$ cat src/rtl/sequencer_pkg.sv
// Shared command-word layout, opcode constants, FSM encoding and legality check
// for the memory write scheduler.
package sequencer_pkg;

  localparam logic [3:0] OP_NOP    = 4'd0;
  localparam logic [3:0] OP_MEM    = 4'd1;
  localparam logic [3:0] OP_DOT    = 4'd2;
  localparam logic [3:0] OP_SEL    = 4'd3;
  localparam logic [3:0] OP_CONFIG = 4'd4;
  localparam logic [3:0] OP_MEM_BC = 4'd5;

  localparam int CMD_WIDTH = 32;

  typedef enum logic [1:0] {
    ST_IDLE   = 2'd0,
    ST_SETUP  = 2'd1,
    ST_STROBE = 2'd2,
    ST_HOLD   = 2'd3
  } state_t;

  typedef struct packed {
    logic [3:0]  op;
    logic [3:0]  idx;
    logic [5:0]  addr;
    logic [1:0]  rsvd;
    logic [15:0] data;
  } cmd_t;

  // Per-driver opcodes are illegal when the index names a driver that does not exist.
  function automatic logic cmd_illegal(logic [3:0] op, logic [3:0] idx, int num_drivers);
    case (op)
      OP_NOP, OP_CONFIG, OP_MEM_BC: cmd_illegal = 1'b0;
      OP_MEM, OP_DOT, OP_SEL:       cmd_illegal = (int'(idx) >= num_drivers);
      default:                      cmd_illegal = 1'b1;
    endcase
  endfunction

endpackage

$ cat src/rtl/mem_write_scheduler_if.sv
// Command handshake plus the memory write bus (active-low strobes, address, data).
// The slave side is the scheduler; the master side feeds commands and observes writes.
interface mem_write_scheduler_if #(
  parameter int NUM_OF_DRIVERS     = 16,
  parameter int MEM_ADDRESS_LENGTH = 6
);
  logic                          cmd_valid;
  logic [31:0]                   cmd_data;
  logic                          cmd_ready;
  logic [NUM_OF_DRIVERS-1:0]     mem_write_n;
  logic [NUM_OF_DRIVERS-1:0]     mem_dot_write_n;
  logic [NUM_OF_DRIVERS-1:0]     mem_sel_write_n;
  logic                          write_config_n;
  logic [MEM_ADDRESS_LENGTH-1:0] wr_address;
  logic [15:0]                   wr_data;

  modport master (
    output cmd_valid, cmd_data,
    input  cmd_ready, mem_write_n, mem_dot_write_n, mem_sel_write_n,
    input  write_config_n, wr_address, wr_data
  );

  modport slave (
    input  cmd_valid, cmd_data,
    output cmd_ready, mem_write_n, mem_dot_write_n, mem_sel_write_n,
    output write_config_n, wr_address, wr_data
  );
endinterface

$ cat src/rtl/cmd_fifo.sv
// Show-ahead FIFO (head visible on rdata), zero-latency pop, push ignored when full.
// DEPTH must be a power of two >= 2 so the pointers wrap naturally.
module cmd_fifo #(
  parameter int WIDTH = 32,
  parameter int DEPTH = 4,
  localparam int AW = $clog2(DEPTH),
  localparam int CW = AW + 1
) (
  input  logic             clock,
  input  logic             reset,
  input  logic             push,
  input  logic [WIDTH-1:0] wdata,
  input  logic             pop,
  output logic [WIDTH-1:0] rdata,
  output logic             full,
  output logic             empty,
  output logic [CW-1:0]    count
);

  logic [WIDTH-1:0] mem_q [DEPTH];
  logic [AW-1:0]    wr_ptr_q;
  logic [AW-1:0]    rd_ptr_q;
  logic [CW-1:0]    count_q;
  logic             do_push;
  logic             do_pop;

  assign full    = (count_q == CW'(DEPTH));
  assign empty   = (count_q == '0);
  assign count   = count_q;
  assign rdata   = mem_q[rd_ptr_q];
  assign do_push = push && !full;
  assign do_pop  = pop && !empty;

  always_ff @(posedge clock or posedge reset) begin
    if (reset) begin
      wr_ptr_q <= '0;
      rd_ptr_q <= '0;
      count_q  <= '0;
    end else begin
      if (do_push) wr_ptr_q <= wr_ptr_q + AW'(1);
      if (do_pop)  rd_ptr_q <= rd_ptr_q + AW'(1);
      case ({do_push, do_pop})
        2'b10:   count_q <= count_q + CW'(1);
        2'b01:   count_q <= count_q - CW'(1);
        default: count_q <= count_q;
      endcase
    end
  end

  // Storage needs no reset: the count alone decides what is valid.
  always_ff @(posedge clock) begin
    if (do_push) mem_q[wr_ptr_q] <= wdata;
  end

endmodule

$ cat src/rtl/mem_write_scheduler.sv
// Buffers command words and replays each as a SETUP/STROBE/HOLD write outside the firing
// window; first strobe 2 cycles after acceptance, 1 write per 3 cycles, cmd_ready = !full.
module mem_write_scheduler
  import sequencer_pkg::*;
#(
  parameter int NUM_OF_DRIVERS     = 16,
  parameter int MEM_ADDRESS_LENGTH = 6,
  parameter int FIFO_DEPTH         = 4
) (
  input  logic                  clock,
  input  logic                  reset,
  mem_write_scheduler_if.slave  bus,
  input  logic                  cycle_active,
  input  logic                  err_clear,
  output logic                  busy,
  output logic                  illegal_cmd
);

  localparam int CW = $clog2(FIFO_DEPTH) + 1;

  cmd_t                          head;
  logic                          fifo_full;
  logic                          fifo_empty;
  logic [CW-1:0]                 fifo_count;
  logic                          push;
  logic                          launch;
  logic [NUM_OF_DRIVERS-1:0]     drv_sel_n;
  logic                          unused_bits;

  state_t                        state_q;
  logic                          rdy_q;
  logic [3:0]                    op_q;
  logic [3:0]                    idx_q;
  logic [MEM_ADDRESS_LENGTH-1:0] addr_q;
  logic [15:0]                   data_q;
  logic [NUM_OF_DRIVERS-1:0]     mem_wr_n_q;
  logic [NUM_OF_DRIVERS-1:0]     dot_wr_n_q;
  logic [NUM_OF_DRIVERS-1:0]     sel_wr_n_q;
  logic                          cfg_wr_n_q;
  logic                          illegal_q;

  cmd_fifo #(
    .WIDTH (CMD_WIDTH),
    .DEPTH (FIFO_DEPTH)
  ) u_fifo (
    .clock (clock),
    .reset (reset),
    .push  (push),
    .wdata (bus.cmd_data),
    .pop   (launch),
    .rdata (head),
    .full  (fifo_full),
    .empty (fifo_empty),
    .count (fifo_count)
  );

  // rdy_q keeps cmd_ready low through reset and for the cycle until the first edge after it.
  assign bus.cmd_ready = rdy_q && !fifo_full;
  assign push          = bus.cmd_valid && bus.cmd_ready;
  assign launch        = !fifo_empty && !cycle_active &&
                         ((state_q == ST_IDLE) || (state_q == ST_HOLD));
  assign drv_sel_n     = ~(NUM_OF_DRIVERS'(1) << idx_q);
  assign unused_bits   = ^{head.rsvd, head.addr};

  assign busy                = (fifo_count != '0) || (state_q != ST_IDLE);
  assign illegal_cmd         = illegal_q;
  assign bus.mem_write_n     = mem_wr_n_q;
  assign bus.mem_dot_write_n = dot_wr_n_q;
  assign bus.mem_sel_write_n = sel_wr_n_q;
  assign bus.write_config_n  = cfg_wr_n_q;
  assign bus.wr_address      = addr_q;
  assign bus.wr_data         = data_q;

  always_ff @(posedge clock or posedge reset) begin
    if (reset) begin
      state_q    <= ST_IDLE;
      rdy_q      <= 1'b0;
      op_q       <= OP_NOP;
      idx_q      <= '0;
      addr_q     <= '0;
      data_q     <= '0;
      mem_wr_n_q <= '1;
      dot_wr_n_q <= '1;
      sel_wr_n_q <= '1;
      cfg_wr_n_q <= 1'b1;
      illegal_q  <= 1'b0;
    end else begin
      rdy_q      <= 1'b1;
      mem_wr_n_q <= '1;
      dot_wr_n_q <= '1;
      sel_wr_n_q <= '1;
      cfg_wr_n_q <= 1'b1;
      if (err_clear) illegal_q <= 1'b0;
      case (state_q)
        ST_IDLE, ST_HOLD: begin
          if (launch) begin
            state_q <= ST_SETUP;
            op_q    <= head.op;
            idx_q   <= head.idx;
            addr_q  <= MEM_ADDRESS_LENGTH'(head.addr);
            data_q  <= head.data;
          end else begin
            state_q <= ST_IDLE;
          end
        end
        ST_SETUP: begin
          state_q <= ST_STROBE;
          // Written after the clear above so a simultaneous set wins.
          if (cmd_illegal(op_q, idx_q, NUM_OF_DRIVERS)) begin
            illegal_q <= 1'b1;
          end else begin
            case (op_q)
              OP_MEM:    mem_wr_n_q <= drv_sel_n;
              OP_DOT:    dot_wr_n_q <= drv_sel_n;
              OP_SEL:    sel_wr_n_q <= drv_sel_n;
              OP_CONFIG: cfg_wr_n_q <= 1'b0;
              OP_MEM_BC: mem_wr_n_q <= '0;
              default:   ;
            endcase
          end
        end
        ST_STROBE: state_q <= ST_HOLD;
        default:   state_q <= ST_IDLE;
      endcase
    end
  end

endmodule

$ cat src/flat_wrapper.sv
// flat-port wrapper written by rule: the top's interface ports become plain ports
module mem_write_scheduler_flat import sequencer_pkg::*;
#(
  parameter int NUM_OF_DRIVERS     = 16,
  parameter int MEM_ADDRESS_LENGTH = 6,
  parameter int FIFO_DEPTH         = 4
)
  (clock, reset, cycle_active, err_clear, busy, illegal_cmd, bus_cmd_valid, bus_cmd_data, bus_cmd_ready, bus_mem_write_n, bus_mem_dot_write_n, bus_mem_sel_write_n, bus_write_config_n, bus_wr_address, bus_wr_data);
  mem_write_scheduler_if #(.NUM_OF_DRIVERS(NUM_OF_DRIVERS), .MEM_ADDRESS_LENGTH(MEM_ADDRESS_LENGTH)) bus_i ();
  input  logic clock;
  input  logic reset;
  input  logic cycle_active;
  input  logic err_clear;
  output logic busy;
  output logic illegal_cmd;
  input wire logic [$bits(bus_i.cmd_valid)-1:0] bus_cmd_valid;
  input wire logic [$bits(bus_i.cmd_data)-1:0] bus_cmd_data;
  output wire logic [$bits(bus_i.cmd_ready)-1:0] bus_cmd_ready;
  output wire logic [$bits(bus_i.mem_write_n)-1:0] bus_mem_write_n;
  output wire logic [$bits(bus_i.mem_dot_write_n)-1:0] bus_mem_dot_write_n;
  output wire logic [$bits(bus_i.mem_sel_write_n)-1:0] bus_mem_sel_write_n;
  output wire logic [$bits(bus_i.write_config_n)-1:0] bus_write_config_n;
  output wire logic [$bits(bus_i.wr_address)-1:0] bus_wr_address;
  output wire logic [$bits(bus_i.wr_data)-1:0] bus_wr_data;
  assign bus_i.cmd_valid = bus_cmd_valid;
  assign bus_i.cmd_data = bus_cmd_data;
  assign bus_cmd_ready = bus_i.cmd_ready;
  assign bus_mem_write_n = bus_i.mem_write_n;
  assign bus_mem_dot_write_n = bus_i.mem_dot_write_n;
  assign bus_mem_sel_write_n = bus_i.mem_sel_write_n;
  assign bus_write_config_n = bus_i.write_config_n;
  assign bus_wr_address = bus_i.wr_address;
  assign bus_wr_data = bus_i.wr_data;
  mem_write_scheduler #(.NUM_OF_DRIVERS(NUM_OF_DRIVERS), .MEM_ADDRESS_LENGTH(MEM_ADDRESS_LENGTH), .FIFO_DEPTH(FIFO_DEPTH)) u_core (.clock(clock), .reset(reset), .bus(bus_i), .cycle_active(cycle_active), .err_clear(err_clear), .busy(busy), .illegal_cmd(illegal_cmd));
endmodule
$ cat config.mk
export PLATFORM = asap7
export DESIGN_NAME = mem_write_scheduler_flat
export DESIGN_NICKNAME = d
export VERILOG_FILES = /design/src/rtl/sequencer_pkg.sv /design/src/rtl/mem_write_scheduler_if.sv /design/src/rtl/cmd_fifo.sv /design/src/rtl/mem_write_scheduler.sv /design/src/flat_wrapper.sv
export SDC_FILE = /design/constraint.sdc
export NUM_CORES = 1
export LEC_CHECK = 0
export ABC_AREA = 1
export BUFFER_PORTS_ARGS = -buffer_cell BUFx2_ASAP7_75t_R
export CAP_MARGIN = 20
export CORE_MARGIN = 1
export CORE_UTILIZATION = 60
export CORNER = TC
export CTS_CLUSTER_DIAMETER = 15
export DETAILED_ROUTE_END_ITERATION = 16
export PLACE_DENSITY = 0.83
export REMOVE_ABC_BUFFERS = 1
export SLEW_MARGIN = 20
export SYNTH_ARGS = -nofsm -noshare
export SYNTH_HDL_FRONTEND = slang
export SYNTH_SLANG_ARGS = --single-unit
$ cat constraint.sdc
# times in ps, capacitances in fF
create_clock -name clock -period 1074 [get_ports clock]
set_input_delay 107.4 -clock clock [delete_from_list [all_inputs] [get_ports clock]]
set_output_delay 107.4 -clock clock [all_outputs]
set_load 0.5 [all_outputs]
==> results.txt, run 1 <==
FF+latch count, synth: 210
DRT Pass-1 Iters: 4
YS warnings: 1
Cts hold-fix bufs: 0
Post-Layout Cell Count: 1224
Worst hold path type: input pin to asynchronous set/reset pin
Root Buffer: BUFx4
Crit path required time: 1150 ps
GRT Overall Usage: 0.0944
Commonest non-fill, non-tap cell in the layout: OAI21x1
Drt total wl: 2.22 mm
Dpl hpwl: 1.45 mm
Largest fanout on the critical path: 42
CTS max path bufs: 3
Clock Skew: 8.74 ps
Routed via count: 8308
Final Cycle Share: 0.424
Vias/cell: 6.79
Post-CTS setup buffer count: 0
DR WL M4: 259 um
WL M2: 750 um
Sequential area share after synthesis: 0.514
Crit path from: u_core.u_fifo.count[0]$_DFFE_PP0P_
Fin crit period: 456 ps
CP endpoint: u_core.u_fifo.mem_q[0][6]$_DFFE_PP_
Core ar.: 221 um2
Post-cts resize count: 0
Endpoints failing setup: 0
CP Class: flop to flop
Avg WL per Cell: 1.81 um
Most numerous cell on the critical path: OAI21x1
Top cells by area, synth: DFFHQNx1, DFFASRHQNx1, OAI21x1
Max frequency: 2190 MHz
GRT overflow: 0
Most frequent cells in the layout: OAI21x1, NAND2x1, AO21x1, DFFHQNx1, BUFx2
Pin count of the biggest net entering global routing: 62
Yosys top cell by area: DFFHQNx1
Die footprint: 288 um2
Initial DRC count: 116
Worst path max stage delay: 110 ps
Critical path depth in cells: 7
Critical Path Sink Type: flop
CTS clock-pin slew for the worst setup and hold paths: 16 ps
CTS buffer count: 24
Slew headroom: 0.274
Routed wl M3: 1.14 mm
Reg2Reg Setup Slack: 618 ps
Fin Setup TNS: 0 ps
Die H: 17.0 um
Ports: 111
Final hold vios: 0
Placed cells: 1181
Top Family by Delay on Critical Path: simple AND/OR/NAND/NOR gates
Mapped cell area: 135 um2
Run status: finished, final reports clean
Buf/Inv on CP: 1
Skew-Pair Late Insertion Delay: 96 ps
Syn avg cell area: 0.145 um2
Cell Pwr Density: 6760 mW/mm2
Synth cell types: 26
VDD IR-drop max: 2450 uV
CP Data Arrival Time: 531 ps
Antenna fix cells: 0
DRC: 0
CTS Sinks: 210
Share of post-route cells with drive strength above 1: 0.190
Slowest CP cell: AND3x1
Yosys top cell area share: 0.260
Final nets: 1134
I/O Buffers: 108
Critical R2R Launch: u_core.u_fifo.count[0]$_DFFE_PP0P_
Maxcap violations: 0
Slew @ Worst Pin: 232 ps
First-pass GRT wire length: 3.61 mm
RSZ-0062 raised after global routing: false
Std-Cell Rows: 55
Antenna Nets Post-Route: 0
Reg-to-reg endpoint: u_core.u_fifo.mem_q[0][6]$_DFFE_PP_
Vias in the first global route: 7849
TritonCTS clock tree: built
Synth Instances: 925
CP Cell Sequence: NAND2x2 -> OAI21x1 -> NOR2x2 -> AND3x1 -> BUFx3 -> NAND2x1 -> OAI21x1
Htree depth: 1
Initial Utilization: 0.608
Area grow syn2layout: 11.6%
Slew Viols, Final: 0
Leak Pwr: 114 nW
Die width: 17.0 um
R2r worst-path depth: 7
Startpoint types: flop
Routability cong.: 0.540
==> state kept, by name, summed over array words and instances (netlist names) <==
| signal | flops |
|---|---|
| u_core.illegal_cmd | 1 |
| u_core.u_fifo.mem_q | 120 |
| u_core.rdy_q | 1 |
| u_core.u_fifo.rd_ptr_q | 2 |
| u_core.u_fifo.wr_ptr_q | 2 |
| u_core.bus.wr_data | 16 |
| u_core.bus.write_config_n | 1 |
| u_core.bus.mem_dot_write_n | 16 |
| u_core.op_q | 4 |
| u_core.u_fifo.count | 3 |
| u_core.state_q | 2 |
| u_core.bus.mem_write_n | 16 |
| u_core.idx_q | 4 |
| u_core.bus.wr_address | 6 |
| u_core.bus.mem_sel_write_n | 16 |
==> metal layers <==
layer	part of all wire	up-vias	track usage
M1	-	3262	-
M2	0.34	4525	0.205
M3	0.51	444	0.202
M4	0.12	77	0.0297
M5	0.032	0	0.0235
M6	0	0	0
M7	0	-	0
==> cells by family (layout without fill, tap and decap cells) <==
family / after synthesis / after routing / share of synthesized area
AO/OA/AOI/OAI: 299 / 299 / 0.230
XOR/XNOR: 7 / 7 / 0.00834
buffers and inverters: 159 / 258 / 0.0778
flip-flops: 210 / 210 / 0.514
other: 1 / 91 / 0.000325
AND/OR/NAND/NOR: 249 / 249 / 0.170
==> cells in the mapped netlist <==
cell type    count
OAI21x1        154
NAND2x1        134
AO21x1         126
DFFHQNx1       120
INVx1           97
DFFASRHQNx1     90
BUFx2           41
OR3x1           32
NOR2x1          27
OR4x1           17
OA21x2          15
AND2x2          11
OR2x2           11
BUFx3            9
BUFx12f          6
BUFx6f           6
AND3x1           5
NAND3x1          5
XOR2x2           5
AOI21x1          3
NOR2x2           3
NAND2x2          2
NOR3x1           2
XNOR2x2          2
AO32x1           1
TIEHIx1          1
==> worst reg2reg max path: cells and delay by family (launching register included) <==
family	cells	stage delay, ps
AO/OA/AOI/OAI	2	31
buffers and inverters	1	103
flip-flops	1	86
AND/OR/NAND/NOR	4	217
==> how the worst min path moves through the flow <==
| stage | cells past startpoint | slack, ps | endpoint | start |
|---|---|---|---|---|
| after floorplan | 1 | 49 | u_core.u_fifo.mem_q[2][12]$_DFFE_PP_ | u_core.u_fifo.mem_q[2][12]$_DFFE_PP_ |
| after global placement | 1 | 50 | u_core.u_fifo.mem_q[2][13]$_DFFE_PP_ | u_core.u_fifo.mem_q[2][13]$_DFFE_PP_ |
| after detailed placement | 1 | 51 | u_core.u_fifo.mem_q[3][14]$_DFFE_PP_ | u_core.u_fifo.mem_q[3][14]$_DFFE_PP_ |
| after CTS | 2 | 37 | u_core.u_fifo.count[2]$_DFFE_PP0P_ | reset |
| after global routing | 2 | 30 | u_core.u_fifo.count[2]$_DFFE_PP0P_ | reset |
| final | 2 | 29 | u_core.u_fifo.count[2]$_DFFE_PP0P_ | reset |
==> area by class of cell <==
class | count | area [um2]
clock buffer | 43 | 5.88
sequential | 210 | 69.1
tie | 91 | 3.98
timing repair buffer | 118 | 8.75
inverter | 97 | 4.29
multi-input combinational | 555 | 54.9
tap | 110 | 3.21
fill | 1121 | 71.2
==> through the flow <==
step | power, W | area (um2) | setup WS [ps] | hold slack (ps) | utilization
5_1_grt | 0.00105 | 150 | 602 | 30.0 | 0.678
3_5_place_dp | 0.000847 | 144 | 625 | 50.7 | 0.652
4_1_cts | 0.00102 | 150 | 621 | 36.5 | 0.678
3_3_place_gp | 0.000840 | 144 | 629 | 50.2 | 0.652
6_report | 0.00101 | 150 | 618 | 29.0 | 0.678
2_1_floorplan | 0.000786 | 132 | 523 | 49.1 | -
==> power breakdown <==
part           leakage (nW)  internal (W)  switching (W)  total (W)
clock                  7.52     0.0000985      0.0000774   0.000176
combinational          61.1      0.000172       0.000197   0.000370
sequential             44.8      0.000390      0.0000791   0.000469
total                   114      0.000660       0.000354    0.00101
Note: power is estimated with default switching activity, not from simulation.
==> run 2, diff against run 1 <==
--- a/config.mk
+++ b/config.mk
@@ -5,15 +5,15 @@
 export SDC_FILE = /design/constraint.sdc
 export NUM_CORES = 1
 export LEC_CHECK = 0
-export ABC_AREA = 1
+export ABC_AREA = 0
 export BUFFER_PORTS_ARGS = -buffer_cell BUFx2_ASAP7_75t_R
 export CAP_MARGIN = 20
 export CORE_MARGIN = 1
-export CORE_UTILIZATION = 60
+export CORE_UTILIZATION = 53
 export CORNER = TC
 export CTS_CLUSTER_DIAMETER = 15
 export DETAILED_ROUTE_END_ITERATION = 16
-export PLACE_DENSITY = 0.83
+export PLACE_DENSITY = 0.78
 export REMOVE_ABC_BUFFERS = 1
 export SLEW_MARGIN = 20
 export SYNTH_ARGS = -nofsm -noshare
==> constraint.sdc (replaced) <==
# times in ps, capacitances in fF
create_clock -name clock -period 410 [get_ports clock]
set_input_delay 41 -clock clock [delete_from_list [all_inputs] [get_ports clock]]
set_output_delay 41 -clock clock [all_outputs]
set_load 0.5 [all_outputs]
==> run 2 against run 1 <==
Effect of this change:
- critical path depth is 1 lower
- core utilization is 5.1 points lower
- synthesized area is 0.70% lower
- fmax is 35% higher
- synthesized cell count is 2.5% higher
- die area is 11% higher
- clock skew is 1.1 ps lower
- wire length is 1.4% lower
- via count is 1.5% higher
- setup slack worse by 550 ps
- non-clock buffer count is 73 higher
- critical endpoint is now u_core.u_fifo.mem_q[1][18]$_DFFE_PP_
- largest cell class unchanged
==> results.txt, run 2 <==
Global Route M2 Usage: 0.195 (was 0.205)
Maxcap violations: 0 (unchanged)
Leak Pwr: 123 nW (was 114 nW)
Skew-Pair Late Insertion Delay: 96 ps (about the same)
Core ar.: 248 um2 (was 221 um2)
Die width: 17.9 um (was 17.0 um)
GRT Overall Usage: 0.0835 (was 0.0944)
Fin crit period: 338 ps (was 456 ps)
Post-synthesis adder-cell area fraction: 0 (unchanged)
Top cells by area, synth: DFFHQNx1, DFFASRHQNx1, NAND2x1 (was DFFHQNx1, DFFASRHQNx1, OAI21x1)
Run status: finished, final reports clean (unchanged)
Worst hold path type: input pin to asynchronous set/reset pin (unchanged)
Final Cell Area: 155 um2 (was 150 um2)
Vias/cell: 6.35 (was 6.79)
Most common cell in the synthesized netlist: INVx1 (was OAI21x1)
Share of post-route cells with drive strength above 1: 0.413 (was 0.190)
Routed via count: 8429 (was 8308)
First-pass GRT wire length: 3.66 mm (was 3.61 mm)
Std-Cell Rows: 58 (was 55)
Hold slack: 5.44 ps (was 29.0 ps)
Pin count of the biggest net entering global routing: 92 (was 62)
CP Class: flop to flop (unchanged)
Vias in the first global route: 7946 (was 7849)
Slew headroom: 0.449 (was 0.274)
Reg2Reg Setup Slack: 72 ps (was 618 ps)
Simple-Gate Fraction of Synth Area: 0.171 (was 0.170)
DRC: 0 (unchanged)
TritonCTS clock tree: built (unchanged)
Yosys top cell area share: 0.262 (was 0.260)
Antenna fix cells: 0 (unchanged)
Largest fanout on the critical path: 40 (was 42)
CTS buffer count: 25 (was 24)
Xor and xnor area share after synthesis: 0.00960 (was 0.00834)
GRT overflow: 0 (unchanged)
Root Buffer: BUFx4 (unchanged)
Die footprint: 320 um2 (was 288 um2)
GR M3 Demand/Resource: 0.170 (was 0.202)
Top Usage Layer GRT: M2 (unchanged)
Clock Skew: 7.61 ps (was 8.74 ps)
DRT Pass-1 Iters: 4 (unchanged)
Initial DRC count: 154 (was 116)
Post-cts resize count: 0 (unchanged)
Startpoint types: flop (unchanged)
CTS clock-pin slew for the worst setup and hold paths: 16 ps (about the same)
Cell Pwr Density: 17700 mW/mm2 (was 6760 mW/mm2)
Filler instances: 1288 (was 1121)
RSZ-0062 raised after global routing: false (unchanged)
Slowest CP cell: DFFASRHQNx1 (was AND3x1)
Crit path required time: 496 ps (was 1150 ps)
Area grow syn2layout: 16.3% (was 11.6%)
Cell Area, Placed: 144 um2 (about the same)
VDD IR-drop max: 5230 uV (was 2450 uV)
Max reg flops: 120 (unchanged)
Final nets: 1231 (was 1134)
Ports: 111 (unchanged)
Synth Instances: 948 (was 925)
CTS Sinks: 210 (unchanged)
Commonest non-fill, non-tap cell in the layout: BUFx2 (was OAI21x1)
Dpl hpwl: 1.37 mm (was 1.45 mm)
Routability cong.: 0.536 (was 0.540)
Slew Viols, Final: 0 (unchanged)
Slew @ Worst Pin: 176 ps (was 232 ps)
Htree depth: 1 (unchanged)
Die H: 17.9 um (was 17.0 um)
Yosys top cell by area: DFFHQNx1 (unchanged)
Initial Utilization: 0.539 (was 0.608)
I/O Buffers: 108 (unchanged)
Avg WL per Cell: 1.65 um (was 1.81 um)
Max frequency: 2960 MHz (was 2190 MHz)
M4 Usage GRT: 0.0223 (was 0.0297)
CP Cell Sequence: NAND2x2 -> OA211x2 -> AND3x1 -> BUFx3 -> NOR2x1 -> AO21x2 (was NAND2x2 -> OAI21x1 -> NOR2x2 -> AND3x1 -> BUFx3 -> NAND2x1 -> OAI21x1)
Fin Setup TNS: 0 ps (unchanged)
Worst path max stage delay: 83 ps (was 110 ps)
Async SR Flop Fraction: 0.429 (unchanged)
Mapped cell area: 134 um2 (was 135 um2)
Syn avg cell area: 0.141 um2 (was 0.145 um2)
Critical Path Sink Type: flop (unchanged)
Drt total wl: 2.19 mm (was 2.22 mm)
Final Cycle Share: 0.824 (was 0.424)
Final hold vios: 0 (unchanged)
Commonest cells in the netlist: INVx1, DFFHQNx1, NAND2x1 (was OAI21x1, NAND2x1, AO21x1)
Endpoints failing setup: 0 (unchanged)
Post-synthesis compound-gate area fraction: 0.207 (was 0.230)
Most frequent cells in the layout: BUFx2, INVx1, DFFHQNx1, NAND2x1, TIEHIx1 (was OAI21x1, NAND2x1, AO21x1, DFFHQNx1, BUFx2)
Top reg by flops: u_core.u_fifo.mem_q (unchanged)
Largest family of logic cells by synthesized area: compound AO/OA/AOI/OAI gates (unchanged)
Antenna Nets Post-Route: 0 (unchanged)
Design Power: 0.00276 W (was 0.00101 W)
CTS max path bufs: 3 (unchanged)
Final Core Density: 0.627 (was 0.678)
Synth Flop Type: DFFHQNx1 (unchanged)
Sequential area share after synthesis: 0.517 (was 0.514)
Synth cell types: 29 (was 26)
CP Data Arrival Time: 424 ps (was 531 ps)
FF+latch count, synth: 210 (unchanged)
YS warnings: 1 (unchanged)
-- run 2: area by class of cell --
class                   count  area (um2)  share of cell area
flip-flops and latches    210        69.1               0.445
clock buffers              45        6.20              0.0399
tie cells                  91        3.98              0.0256
inverters                 148        6.50              0.0418
multi-input cells         527        51.7               0.333
repair buffers            191        14.6              0.0938
well taps                 116        3.38              0.0218
-- run 2: timing repair --
action	in CTS	in global routing
endpoints found under the hold margin	148	1
setup buffers	0	0
hold buffers	65	1
-- run 2: power breakdown --
group          internal (W)  switching, W
logic              0.000611      0.000472
clock network      0.000275      0.000206
registers           0.00101      0.000188
-- run 2: per-layer routing --
metal	wire, um	part of all wire	up-vias
M3	1060	0.48	396
M6	0	0	0
M1	-	-	3407
M2	851	0.39	4552
M5	72	0.033	0
M4	206	0.094	74
M7	0	0	-
-- run 2: cells by family after synthesis --
group                  after synthesis
AO/OA/AOI/OAI                      264
AND/OR/NAND/NOR                    255
flip-flops                         210
buffers and inverters              210
XOR/XNOR                             8
other                                1
-- run 2: per-stage QoR --
| stage | setup slack, ps | instances |
|---|---|---|
| CTS | 80.0 | 1327 |
| global placement | 88.5 | 1217 |
| detailed placement | 85.9 | 1217 |
| global route | 63.1 | 1328 |
| floorplan | -208 | 976 |
| finish | 72.0 | 1328 |
-- run 2: path summary, 6_finish.rpt --
| path | to | cells after the start | start |
|---|---|---|---|
| setup reg to reg | u_core.u_fifo.mem_q[1][18]$_DFFE_PP_ | 6 | u_core.u_fifo.count[0]$_DFFE_PP0P_ |
| min in group clock | u_core.u_fifo.mem_q[3][14]$_DFFE_PP_ | 4 | bus_cmd_data[14] |
| setup / recovery | u_core.u_fifo.mem_q[1][18]$_DFFE_PP_ | 6 | u_core.u_fifo.count[0]$_DFFE_PP0P_ |
| max in group asynchronous | u_core.bus.mem_sel_write_n[4]$_DFF_PP1_ | 5 | reset |
| hold reg to reg | u_core.bus.wr_address[5]$_DFFE_PP0P_ | 1 | u_core.bus.wr_address[5]$_DFFE_PP0P_ |
| hold / removal | u_core.u_fifo.count[2]$_DFFE_PP0P_ | 4 | reset |
-- run 2: worst max-delay path: cells and delay by family, from the launching register on --
family	cells	cell delay (ps)
flops	1	83
buf+inv	1	63
simple gates	3	83
compound gates	2	80
==> run 3, diff against run 2 <==
--- a/config.mk
+++ b/config.mk
@@ -5,7 +5,7 @@
 export SDC_FILE = /design/constraint.sdc
 export NUM_CORES = 1
 export LEC_CHECK = 0
-export ABC_AREA = 0
+export ABC_AREA = 1
 export BUFFER_PORTS_ARGS = -buffer_cell BUFx2_ASAP7_75t_R
 export CAP_MARGIN = 20
 export CORE_MARGIN = 1
==> constraint.sdc (replaced) <==
# times in ps, capacitances in fF
create_clock -name clock -period 300 [get_ports clock]
set_input_delay 30 -clock clock [delete_from_list [all_inputs] [get_ports clock]]
set_output_delay 30 -clock clock [all_outputs]
set_load 0.5 [all_outputs]
==> run 3 against run 2 <==
Effect of this change:
- clock power rose by 34%
- sequential cell count did not move
- combinational power increased by 35%
- non-clock buffer count up 85
- wire length rose by 11%
- first-iteration DRC count is 14% lower
- final cell count grew 4.4%
- worst hold slack worse by 4.3 ps
- via count rose by 7.0%
- clock-buffer cell count shrank 6
- setup slack worse by 62 ps
- critical endpoint is now busy
- largest power group unchanged
- highest routed layer unchanged
==> results.txt, run 3 (synthesized netlist as in run 1, its figures left out) <==
Max frequency: 3440 MHz
Filler instances: 1224 (was 1288)
Worst hold path type: input pin to asynchronous set/reset pin (unchanged)
CP Data Arrival Time: 260 ps (was 424 ps)
Routed via count: 9015 (was 8429)
Run status: finished, final reports clean (unchanged)
Multi-input gate area: 55.0 um2 (was 51.7 um2)
Maxcap violations: 0 (unchanged)
TritonCTS clock tree: built (unchanged)
Die H: 17.9 um (about the same)
CTS Sinks: 210 (unchanged)
Design Power: 0.00377 W (was 0.00276 W)
Critical R2R Launch: u_core.u_fifo.count[1]$_DFFE_PP0P_ (was u_core.u_fifo.count[0]$_DFFE_PP0P_)
Dpl ws: 19.9 ps (was 85.9 ps)
Largest fanout on the critical path: 3 (was 40)
Crit path from: u_core.u_fifo.count[1]$_DFFE_PP0P_ (was u_core.u_fifo.count[0]$_DFFE_PP0P_)
Slew headroom: 0.630 (was 0.449)
Slew Viols, Final: 0 (unchanged)
WL M2: 859 um (was 851 um)
GRT overflow: 0 (unchanged)
CP Class: flop to primary output (was flop to flop)
Reg-to-reg endpoint: u_core.u_fifo.mem_q[1][6]$_DFFE_PP_ (was u_core.u_fifo.mem_q[1][18]$_DFFE_PP_)
Startpoint types: flop (unchanged)
Htree depth: 1 (unchanged)
DRC: 0 (unchanged)
CTS clock-pin slew for the worst setup and hold paths: 16 ps (about the same)
DRT Pass-1 Iters: 3 (was 4)
I/O Buffers: 108 (unchanged)
CP endpoint: busy (was u_core.u_fifo.mem_q[1][18]$_DFFE_PP_)
Final nets: 1293 (was 1231)
CTS buffer count: 25 (unchanged)
Die width: 17.9 um (about the same)
Std-Cell Rows: 58 (unchanged)
R2r worst-path depth: 9 (was 6)
Cell Pwr Density: 23100 mW/mm2 (was 17700 mW/mm2)
Placed cells: 1212 (was 1217)
Reg area: 69.1 um2 (unchanged)
RSZ-0062 raised after global routing: true (was false)
Hold slack: 1.11 ps (was 5.44 ps)
Clock Skew: 7.45 ps (was 7.61 ps)
First-pass GRT wire length: 3.98 mm (was 3.66 mm)
Initial DRC count: 132 (was 154)
Skew-Pair Late Insertion Delay: 96 ps (about the same)
Avg WL per Cell: 1.75 um (was 1.65 um)
Top reg by flops: u_core.u_fifo.mem_q (unchanged)
Antenna Nets Post-Route: 0 (unchanged)
Reg2Reg Setup Slack: 10 ps (was 72 ps)
Initial Utilization: 0.541 (was 0.539)
Critical Path Sink Type: primary output (was flop)
Vias/cell: 6.50 (was 6.35)
Most frequent cells in the layout: BUFx2, OAI21x1, NAND2x1, AO21x1, DFFHQNx1 (was BUFx2, INVx1, DFFHQNx1, NAND2x1, TIEHIx1)
CTS max path bufs: 3 (unchanged)
Fin Setup TNS: 0 ps (unchanged)
Fin crit period: 290 ps
Share of post-route cells with drive strength above 1: 0.290 (was 0.413)
Commonest non-fill, non-tap cell in the layout: BUFx2 (unchanged)
Final worst setup slack: 9.65 ps (was 72.0 ps)
Routed wl M3: 1.24 mm (was 1.06 mm)
Endpoints failing setup: 0 (unchanged)
Max reg flops: 120 (unchanged)
Vias in the first global route: 8408 (was 7946)
Final hold vios: 0 (unchanged)
Area grow syn2layout: 21.4% (was 16.3%)
Die footprint: 322 um2 (was 320 um2)
Post-Layout Cell Count: 1387 (was 1328)
Core ar.: 249 um2 (was 248 um2)
Leak Pwr: 131 nW (was 123 nW)
Routability cong.: 0.525 (was 0.536)
Pin count of the biggest net entering global routing: 47 (was 92)
GRT Overall Usage: 0.0921 (was 0.0835)
Root Buffer: BUFx4 (unchanged)
Antenna fix cells: 0 (unchanged)
Crit path required time: 270 ps (was 496 ps)
Slew @ Worst Pin: 118 ps (was 176 ps)
Drt total wl: 2.43 mm (was 2.19 mm)
VDD IR-drop max: 7820 uV (was 5230 uV)
DR WL M4: 251 um (was 206 um)
Final Cycle Share: 0.968
Ports: 111 (unchanged)
Dpl hpwl: 1.64 mm (was 1.37 mm)
run 3: cell count changes in the layout (fill, tap and decap cells not counted), moves of 36 or more:
cell | before | now
OAI21x1 | 2 | 154
AO21x1 | 48 | 126
OA211x2 | 61 | 0
AO21x2 | 60 | 0
BUFx2 | 190 | 242
INVx1 | 147 | 95
OA21x2 | 61 | 15
NAND2x1 | 96 | 134
NOR2x1 | 63 | 27
run 3: worst min path at each step:
stage                     from                                 endpoint  slack (ps)  cells past startpoint
2_1_floorplan  bus_cmd_data[0]      u_core.u_fifo.mem_q[0][0]$_DFFE_PP_          38                      2
5_1_grt                  reset       u_core.u_fifo.count[2]$_DFFE_PP0P_           2                      5
3_3_place_gp             reset  u_core.bus.mem_dot_write_n[8]$_DFF_PP1_          49                      2
3_5_place_dp             reset  u_core.bus.mem_sel_write_n[8]$_DFF_PP1_          48                      2
6_report                 reset              u_core.state_q[1]$_DFF_PP0_           1                      5
4_1_cts                  reset  u_core.bus.mem_sel_write_n[8]$_DFF_PP1_           2                      5
run 3: what timing repair did:
action                     CTS  global route
hold endpoints to repair   213             0
setup buffers                0             5
resized for setup            0             2
setup endpoints to repair    0             3
hold buffers               128             0
run 3: layout make-up:
type | count | share of cell area
tie cells | 91 | 0.0244
well taps | 116 | 0.0207
inverters | 97 | 0.0262
clock inverters | 3 | 0.00134
multi-input cells | 555 | 0.337
clock buffers | 39 | 0.0352
repair buffers | 276 | 0.133
flip-flops and latches | 210 | 0.423
run 3: worst max-delay path, cell delays in order (launching register included):
cell and delay, ps:
DFFASRHQNx1 68, BUFx3 29, NAND3x1 15, OR3x1 33, BUFx2 21
run 3: power by group:
group          leakage [nW]  switching (W)  internal [W]
Combinational          78.3       0.000761      0.000704
Clock                  7.78       0.000286      0.000357
Sequential             44.8       0.000265       0.00140
run 3: through the flow:
step,instance area [um2],utilization
6_report,163,0.657
5_1_grt,163,0.657
4_1_cts,163,0.655
3_5_place_dp,148,0.594
3_3_place_gp,148,0.594
2_1_floorplan,132,-
run 3: routing by layer:
| metal | GRT usage | share of wire |
|---|---|---|
| M7 | 0 | 0 |
| M5 | 0.0202 | 0.032 |
| M6 | 0 | 0 |
| M2 | 0.211 | 0.35 |
| M4 | 0.0222 | 0.10 |
| M3 | 0.195 | 0.51 |
